**src/rtl/roller_pkg.sv**
```systemverilog
// Shared types and constants for the roller-coaster checkpoint timing path.
package roller_pkg;

    localparam int N_CHECKPOINTS   = 5;
    localparam int LAST_CHECKPOINT = 4;
    localparam int CP_W            = 3;
    localparam int SPEED_W         = 9;
    localparam int DIV_W           = 24;

    typedef enum logic [2:0] {
        IDLE,
        TIMING,
        DIVIDE,
        DONE,
        FINISHED
    } state_t;

endpackage

```
**src/rtl/ir_speed_meter_if.sv**
```systemverilog
// Sensor inputs and measurement results of the IR speed meter.
interface ir_speed_meter_if;
    import roller_pkg::*;

    logic                     i_enable;
    logic [N_CHECKPOINTS-1:0] i_ir_raw;
    logic [SPEED_W-1:0]       o_speed;
    logic                     o_speed_valid;
    logic [CP_W-1:0]          o_checkpoint;
    logic                     o_destination;
    logic                     o_timeout;
    logic                     o_seq_error;
    logic                     o_busy;

    modport master (
        output i_enable, i_ir_raw,
        input  o_speed, o_speed_valid, o_checkpoint, o_destination,
               o_timeout, o_seq_error, o_busy
    );

    modport slave (
        input  i_enable, i_ir_raw,
        output o_speed, o_speed_valid, o_checkpoint, o_destination,
               o_timeout, o_seq_error, o_busy
    );

endinterface

```
**src/rtl/seq_divider.sv**
```systemverilog
// Restoring divider, one quotient bit per cycle, fixed W-cycle latency.
// done is high during the final iteration; quotient is valid from the next cycle.
module seq_divider
    import roller_pkg::*;
#(
    parameter int W = DIV_W
) (
    input  logic         clk,
    input  logic         rst_n,
    input  logic         start,
    input  logic         abort,
    input  logic [W-1:0] dividend,
    input  logic [W-1:0] divisor,
    output logic [W-1:0] quotient,
    output logic         done
);

    localparam int ITER_W = $clog2(W);

    logic [W-1:0]      rem;
    logic [W-1:0]      dsor;
    logic [ITER_W-1:0] iter;
    logic              busy;
    logic [W:0]        shifted;
    logic [W+1:0]      diff;

    assign shifted = {rem, quotient[W-1]};
    assign diff    = {1'b0, shifted} - {2'b00, dsor};
    assign done    = busy && (iter == ITER_W'(W - 1));

    // NOTE: state registers use non-blocking assignments so every flop samples pre-edge values.
    always_ff @(posedge clk or negedge rst_n) begin
        if (!rst_n) begin
            rem      <= '0;
            dsor     <= '0;
            quotient <= '0;
            iter     <= '0;
            busy     <= 1'b0;
        end else if (abort) begin
            busy <= 1'b0;
        end else if (start) begin
            rem      <= '0;
            dsor     <= divisor;
            quotient <= dividend;
            iter     <= '0;
            busy     <= 1'b1;
        end else if (busy) begin
            if (diff[W+1]) begin
                rem      <= W'(shifted);
                quotient <= {quotient[W-2:0], 1'b0};
            end else begin
                rem      <= W'(diff);
                quotient <= {quotient[W-2:0], 1'b1};
            end
            iter <= iter + ITER_W'(1);
            if (done) busy <= 1'b0;
        end
    end

endmodule

```
**src/rtl/ir_speed_meter.sv**
```systemverilog
// Conditions the five IR checkpoint sensors, times each track segment and
// reports segment speed = SEG_DIST / elapsed ticks, saturated to SPEED_MAX.
module ir_speed_meter
    import roller_pkg::*;
#(
    parameter int                 TICK_DIV      = 50,
    parameter int                 CNT_W         = 16,
    parameter logic [DIV_W-1:0]   SEG_DIST      = 24'd3000,
    parameter int                 DEBOUNCE      = 4,
    parameter logic [CNT_W-1:0]   TIMEOUT_TICKS = 16'd60000,
    parameter logic [SPEED_W-1:0] SPEED_MAX     = 9'd511
) (
    input logic             i_clk,
    input logic             i_rst,
    ir_speed_meter_if.slave bus
);

    localparam int PRESC_W = (TICK_DIV > 1) ? $clog2(TICK_DIV) : 1;
    localparam int DB_W    = (DEBOUNCE > 1) ? $clog2(DEBOUNCE) : 1;

    logic [N_CHECKPOINTS-1:0] sync1, sync2, level, level_q, events, expected;
    logic [PRESC_W-1:0]       presc;
    logic [CNT_W-1:0]         elapsed;
    logic                     accept, dropped, div_start, div_done;
    logic [DIV_W-1:0]         div_divisor, quotient;

    state_t             state;
    logic [CP_W-1:0]    checkpoint, target;
    logic [SPEED_W-1:0] speed;
    logic               speed_valid, destination, timeout, seq_error, busy;

    always_ff @(posedge i_clk or negedge i_rst) begin
        if (!i_rst) begin
            sync1   <= '0;
            sync2   <= '0;
            level_q <= '0;
        end else begin
            sync1   <= bus.i_ir_raw;
            sync2   <= sync1;
            level_q <= level;
        end
    end

    for (genvar g = 0; g < N_CHECKPOINTS; g++) begin : g_debounce
        logic [DB_W-1:0] stable_cnt;
        logic            lvl;

        always_ff @(posedge i_clk or negedge i_rst) begin
            if (!i_rst) begin
                stable_cnt <= '0;
                lvl        <= 1'b0;
            end else if (sync2[g] == lvl) begin
                stable_cnt <= '0;
            end else if (stable_cnt == DB_W'(DEBOUNCE - 1)) begin
                stable_cnt <= '0;
                lvl        <= sync2[g];
            end else begin
                stable_cnt <= stable_cnt + DB_W'(1);
            end
        end

        assign level[g] = lvl;
    end

    assign events = level & ~level_q;

    // Segment timebase restarts on each accepted checkpoint and keeps running through the divide.
    always_ff @(posedge i_clk or negedge i_rst) begin
        if (!i_rst) begin
            presc   <= '0;
            elapsed <= '0;
        end else if (accept) begin
            presc   <= '0;
            elapsed <= '0;
        end else if (presc == PRESC_W'(TICK_DIV - 1)) begin
            presc <= '0;
            if (elapsed != '1) elapsed <= elapsed + CNT_W'(1);
        end else begin
            presc <= presc + PRESC_W'(1);
        end
    end

    // NOTE: every always_comb output gets a default first so no path can infer a latch.
    always_comb begin
        expected = '0;
        accept   = 1'b0;
        dropped  = 1'b0;
        case (state)
            IDLE, FINISHED: expected = N_CHECKPOINTS'(1);
            TIMING:         expected = N_CHECKPOINTS'(1) << (checkpoint + CP_W'(1));
            default:        expected = '0;
        endcase
        if (bus.i_enable) begin
            accept  = |(events & expected);
            dropped = |(events & ~expected);
        end
    end

    assign div_start   = (state == TIMING) && accept;
    assign div_divisor = (elapsed == '0) ? DIV_W'(1) : DIV_W'(elapsed);

    seq_divider #(.W(DIV_W)) u_divider (
        .clk      (i_clk),
        .rst_n    (i_rst),
        .start    (div_start),
        .abort    (!bus.i_enable),
        .dividend (SEG_DIST),
        .divisor  (div_divisor),
        .quotient (quotient),
        .done     (div_done)
    );

    always_ff @(posedge i_clk or negedge i_rst) begin
        if (!i_rst) begin
            state       <= IDLE;
            checkpoint  <= '0;
            target      <= '0;
            speed       <= '0;
            speed_valid <= 1'b0;
            destination <= 1'b0;
            timeout     <= 1'b0;
            seq_error   <= 1'b0;
            busy        <= 1'b0;
        end else begin
            speed_valid <= 1'b0;
            seq_error   <= dropped;
            if (!bus.i_enable) begin
                state <= IDLE;
                busy  <= 1'b0;
            end else begin
                case (state)
                    IDLE, FINISHED: if (accept) begin
                        checkpoint  <= '0;
                        timeout     <= 1'b0;
                        destination <= 1'b0;
                        state       <= TIMING;
                        busy        <= 1'b1;
                    end
                    TIMING: if (accept) begin
                        target <= checkpoint + CP_W'(1);
                        state  <= DIVIDE;
                    end else if (elapsed == TIMEOUT_TICKS) begin
                        timeout    <= 1'b1;
                        checkpoint <= '0;
                        state      <= IDLE;
                        busy       <= 1'b0;
                    end
                    DIVIDE: if (div_done) state <= DONE;
                    DONE: begin
                        speed       <= (quotient > DIV_W'(SPEED_MAX)) ? SPEED_MAX : SPEED_W'(quotient);
                        checkpoint  <= target;
                        speed_valid <= 1'b1;
                        if (target == CP_W'(LAST_CHECKPOINT)) begin
                            destination <= 1'b1;
                            state       <= FINISHED;
                            busy        <= 1'b0;
                        end else begin
                            state <= TIMING;
                        end
                    end
                    default: begin
                        state <= IDLE;
                        busy  <= 1'b0;
                    end
                endcase
            end
        end
    end

    assign bus.o_speed       = speed;
    assign bus.o_speed_valid = speed_valid;
    assign bus.o_checkpoint  = checkpoint;
    assign bus.o_destination = destination;
    assign bus.o_timeout     = timeout;
    assign bus.o_seq_error   = seq_error;
    assign bus.o_busy        = busy;

endmodule

```
**src/flat_wrapper.sv**
```systemverilog
// flat-port wrapper written by rule: the top's interface ports become plain ports
module ir_speed_meter_flat import roller_pkg::*;
#(
    parameter int                 TICK_DIV      = 50,
    parameter int                 CNT_W         = 16,
    parameter logic [DIV_W-1:0]   SEG_DIST      = 24'd3000,
    parameter int                 DEBOUNCE      = 4,
    parameter logic [CNT_W-1:0]   TIMEOUT_TICKS = 16'd60000,
    parameter logic [SPEED_W-1:0] SPEED_MAX     = 9'd511
)
  (i_clk, i_rst, bus_i_enable, bus_i_ir_raw, bus_o_speed, bus_o_speed_valid, bus_o_checkpoint, bus_o_destination, bus_o_timeout, bus_o_seq_error, bus_o_busy);
  ir_speed_meter_if bus_i ();
  input logic i_clk;
  input logic i_rst;
  input wire logic [$bits(bus_i.i_enable)-1:0] bus_i_enable;
  input wire logic [$bits(bus_i.i_ir_raw)-1:0] bus_i_ir_raw;
  output wire logic [$bits(bus_i.o_speed)-1:0] bus_o_speed;
  output wire logic [$bits(bus_i.o_speed_valid)-1:0] bus_o_speed_valid;
  output wire logic [$bits(bus_i.o_checkpoint)-1:0] bus_o_checkpoint;
  output wire logic [$bits(bus_i.o_destination)-1:0] bus_o_destination;
  output wire logic [$bits(bus_i.o_timeout)-1:0] bus_o_timeout;
  output wire logic [$bits(bus_i.o_seq_error)-1:0] bus_o_seq_error;
  output wire logic [$bits(bus_i.o_busy)-1:0] bus_o_busy;
  assign bus_i.i_enable = bus_i_enable;
  assign bus_i.i_ir_raw = bus_i_ir_raw;
  assign bus_o_speed = bus_i.o_speed;
  assign bus_o_speed_valid = bus_i.o_speed_valid;
  assign bus_o_checkpoint = bus_i.o_checkpoint;
  assign bus_o_destination = bus_i.o_destination;
  assign bus_o_timeout = bus_i.o_timeout;
  assign bus_o_seq_error = bus_i.o_seq_error;
  assign bus_o_busy = bus_i.o_busy;
  ir_speed_meter #(.TICK_DIV(TICK_DIV), .CNT_W(CNT_W), .SEG_DIST(SEG_DIST), .DEBOUNCE(DEBOUNCE), .TIMEOUT_TICKS(TIMEOUT_TICKS), .SPEED_MAX(SPEED_MAX)) u_core (.i_clk(i_clk), .i_rst(i_rst), .bus(bus_i));
endmodule
```
**config.mk**
```make
export PLATFORM = asap7
export DESIGN_NAME = ir_speed_meter_flat
export DESIGN_NICKNAME = d
export VERILOG_FILES = /design/src/rtl/roller_pkg.sv /design/src/rtl/ir_speed_meter_if.sv /design/src/rtl/seq_divider.sv /design/src/rtl/ir_speed_meter.sv /design/src/flat_wrapper.sv
export SDC_FILE = /design/constraint.sdc
export NUM_CORES = 1
export LEC_CHECK = 0
export BUFFER_PORTS_ARGS = -buffer_cell BUFx2_ASAP7_75t_R
export CAP_MARGIN = 30
export CORE_ASPECT_RATIO = 2
export CORE_UTILIZATION = 45
export CORNER = WC
export DETAILED_ROUTE_END_ITERATION = 7
export GPL_TIMING_DRIVEN = 1
export PLACE_DENSITY = 0.63
export SYNTH_ARGS = -nofsm -noshare
export SYNTH_HDL_FRONTEND = slang
export SYNTH_HIERARCHICAL = 1
export SYNTH_MINIMUM_KEEP_SIZE = 0
export SYNTH_SLANG_ARGS = --single-unit
export TNS_END_PERCENT = 30
```
**constraint.sdc**
```tcl
# times in ps, capacitances in fF
create_clock -name i_clk -period 1257 [get_ports i_clk]
set_clock_uncertainty 20 [all_clocks]
set_input_delay 251.4 -clock i_clk [delete_from_list [all_inputs] [get_ports i_clk]]
set_output_delay 251.4 -clock i_clk [all_outputs]
set_load 10 [all_outputs]
```
==> impl_summary.md <==
Job
The count of maximum capacitance violations is 0.

Yosys
The compound-cell area share of the yosys netlist is 0.222. Summing every instance area after synthesis gives 136 um2. The dominant combinational cell family by area after synthesis is compound AO/OA/AOI/OAI gates. Of the total synthesized cell area, the portion taken by AND, OR, NAND and NOR gates is 0.182. In the post-synthesis netlist, the cell with the most instances is DFFASRHQNx1. The total of flip-flops plus latches after synthesis is 153.

Of the total synthesized cell area, the portion taken by full adders, half adders and majority gates is 0.0140. Of the synthesized area, sequential elements account for 0.425. Ranked by instance count, the synthesized netlist is headed by 153 x DFFASRHQNx1, 130 x INVx1, 59 x AO21x1. For this run, asynchronously set or reset flops after synthesis account for 1.00. Of the total synthesized cell area, the portion taken by XOR and XNOR cells is 0.0724. The mean cell area of the mapped netlist is around 0.14 um2. Of the post-synthesis cell area, the dominant cell type holds 0.425. The cell taking the most area after synthesis is DFFASRHQNx1. The primary flip-flop cell chosen by synthesis mapping is DFFASRHQNx1. The total of warnings raised by yosys is 34. The cell count after synthesis came out at 944. The count of different cell masters after synthesis is 56.

Yosys attributes the largest share of cell area to DFFASRHQNx1 43%, AO22x1 5.2%, XNOR2x2 4.9%, INVx1 4.2%, AO21x1 3.8%.

Worst hold path
The path with the worst hold slack has its endpoint at u_core/sync2[4]. The cell depth of the worst min-delay path is 1. The class of the tightest hold or removal check is reg2reg. The start point of the worst min-delay path is u_core/sync1[4].

Timing
The count of final setup violators is 0. The final cycle utilization of the critical path is 0.681. The timing-limited maximum frequency is roughly 1200 MHz. The slew at the pin closest to its max-slew limit is 263 ps. Setup repair after global routing left no endpoint under its margin. In this run the tightest slew margin relative to its limit is 0.177. The worst hold-check slack is 46.4 ps.

The count of final max-slew check failures came to 0. The smallest clock period supported by the final layout is computed as 856 ps. The number of endpoints with negative hold slack in the final report was 0.

Adding up every negative setup slack in the final design gives 0 ps.

Setup path
The highest net fanout along the worst path is 30. The slack of the worst reg-to-reg path is ~400 ps. The capture instance of the worst register-to-register path is u_core/u_divider/rem[19].

The startpoint of the lowest-slack register-to-register path is u_core/bus.o_checkpoint[0]. STA classifies the critical path startpoint as a register. For the worst setup path, the data required time is 1314 ps. The worst register-to-register path has a depth of 13. For the worst setup path, the data arrival time is 912 ps. The critical path in this run is classified as reg2reg. STA classifies the critical path endpoint as a register.

Clock network
After clock tree synthesis, the clock-pin slew on the worst setup and hold paths is just under 20 ps. Gates resized during post-CTS repair numbered 0. The clock net sink count is between 150 and 200.

CTS placed an instance of BUFx8 at the clock tree root. The clock insertion delay at the later pin of the skew report is about 120 ps. Buffers inserted during clock tree synthesis total 17. The CTS tree is done. The H-tree was split into 4 levels. Post-CTS timing repair inserted 0 buffers for setup. The number of buffers on the longest clock path is 2.

The hold-fix buffer count after cts is 0.

Route
In the routed design, unresolved DRC markers number 0. The via total after detailed routing is 8,862. The wire length on M4 is 100 um. The routed wire length per instance is 2.00 um. The detailed router put a total of approximately 870 um of wire on M2. Summed over all layers, the routed wires come to 2.61 mm.

The highest layer touched by signal routing is M5. The detailed-routing iteration count for the pre-antenna-repair pass is 4. In the routed layout, each cell is associated on average with a via count of roughly 6.8. In this run the remaining antenna-violating nets after routing total 0. The first routing iteration left 140 violations. The M3 wire length is about 1.6 mm.

Layout
Of the cells placed in the final design, the portion with a size suffix greater than 1 is 0.248. The number of nets in the finished design is 1,123. 0 antenna diodes ended up in the layout. The final cell area excluding filler cells is 154 um2. After the flow finishes, the layout carries non-filler instances totaling approximately 1,300.

Relative to the synthesized area, the layout overhead comes to 12.6%. The total of fill cells in the finished design is 1,588.

Power
In this run the power density over the cells is 4350 nW/um2. The design draws 669 uW. The static leakage is between 1 and 1.5 uW.

The maximum resistive drop on vdd is 1.71 mV.

Floorplanning
Measured along the y axis, the die boundary spans ~27 um. The overall die area is 381 um2. The total area inside the core boundary comes to around 300 um2. The cell row count is 90. The initial cell density of the core is 0.458. The total I/O pin count is 25. From left edge to right edge, the die measures approximately 14 um.

Placement
The placed instances occupy a cell area of between 100 and 150 um2. The placed instance count is about 1,300. The total half-perimeter wirelength after legalization and detailed placement is 1.96 mm. The number of buffer cells added on primary ports is 24. The last weighted congestion value of the routability-driven placer is a little over 0.5.

Global routing
The via count of the first global-routing pass came to 8,404. The first global-routing pass estimated ~4.2 mm of wire. The remaining global-route overflow is 0. Across every metal layer, demand over resource in global routing totals 0.0852.

The pin count of the biggest net entering global routing is between 60 and 70.

Status
The run finished with clean final reports.
[placed cells by master (no fill, tap or decap), drive strengths merged, types with 4 or more instances in the layout]
cell,count
AO21,60
NAND2,23
AND2,62
TIELO,25
TIEHI,160
AO22,54
OR2,8
AOI21,17
MAJ,13
OA22,11
AO31,5
AO32,25
AOI211,4
OAI22,4
OA21,21
AND3,61
NAND3,4
OR4,14
OA211,13
OAI21,29
INV,148
OR5,4
NOR2,32
AND4,16
OR3,37
XNOR2,48
DFFASRHQN,153
BUF,47
XOR2,13
[metrics by stage]
| stage | utilization | setup slack [ps] |
|---|---|---|
| global route | 0.516 | 371 |
| floorplan | - | 500 |
| CTS | 0.516 | 404 |
| global placement | 0.492 | 359 |
| detailed placement | 0.492 | 355 |
| finish | 0.516 | 401 |
[state kept, by name, summed over array words and instances, names as in the netlist, 3 cells and up]
name                          flops
u_core/target                     3
u_core/g_debounce.stable_cnt     10
u_core/u_divider/iter             5
u_core/bus.o_speed                9
u_core/u_divider/dsor            24
u_core/state                      3
u_core/sync2                      5
u_core/u_divider/rem             24
u_core/level_q                    5
u_core/sync1                      5
u_core/u_divider/quotient        24
u_core/g_debounce.lvl             5
u_core/bus.o_checkpoint           3
u_core/elapsed                   16
u_core/presc                      6
[critical path, stage by stage, from the launching register on]
cell         delay [ps]
DFFASRHQNx1         123
NOR2x1               57
AND3x1               45
OA21x2               42
OA31x2               53
NAND2x1              53
INVx2                61
NOR2x1               23
BUFx2                73
AND2x2              118
AND3x1               56
OA21x2               32
OA21x2               31
OR3x1                21
[layer usage]
metal  GRT usage  up-vias
M1             -     3399
M4        0.0176       37
M3         0.215      271
M2         0.155     5155
M5        0.0193        0
M6             0        0
M7             0        -
[how the worst max path moves through the flow]
stage                                           from                        to  cells past startpoint
after CTS                 u_core/bus.o_checkpoint[0]  u_core/u_divider/rem[23]                     13
after global routing      u_core/bus.o_checkpoint[0]  u_core/u_divider/rem[19]                     13
after global placement                  bus_i_enable  u_core/u_divider/rem[19]                     11
after detailed placement                bus_i_enable  u_core/u_divider/rem[23]                     11
after floorplan           u_core/bus.o_checkpoint[1]  u_core/u_divider/iter[4]                     12
final                     u_core/bus.o_checkpoint[0]  u_core/u_divider/rem[19]                     13
[report_power, final]
| group | internal (uW) | switching [uW] |
|---|---|---|
| combinational | 169 | 176 |
| clock | 78.7 | 54.2 |
| sequential | 148 | 40.6 |
| total | 396 | 271 |
[logic make-up (layout without fill, tap and decap cells)]
family | Yosys count | after routing
compound gates | 254 | 254
xor+xnor | 61 | 61
fa+ha+maj | 14 | 14
buf+inv | 195 | 196
flops | 153 | 153
other cells | 3 | 185
simple gates | 264 | 264
[cell type report]
type | count | area, um2 | share of cell area
multi-input cells | 593 | 66.9 | 0.436
flip-flops and latches | 153 | 58.0 | 0.378
tie cells | 185 | 8.09 | 0.0527
inverters | 135 | 6.02 | 0.0392
clock buffers | 18 | 5.48 | 0.0357
well taps | 180 | 5.25 | 0.0342
repair buffers | 29 | 2.23 | 0.0145
clock inverters | 14 | 1.63 | 0.0106
Power figures use the tool's default switching activity.
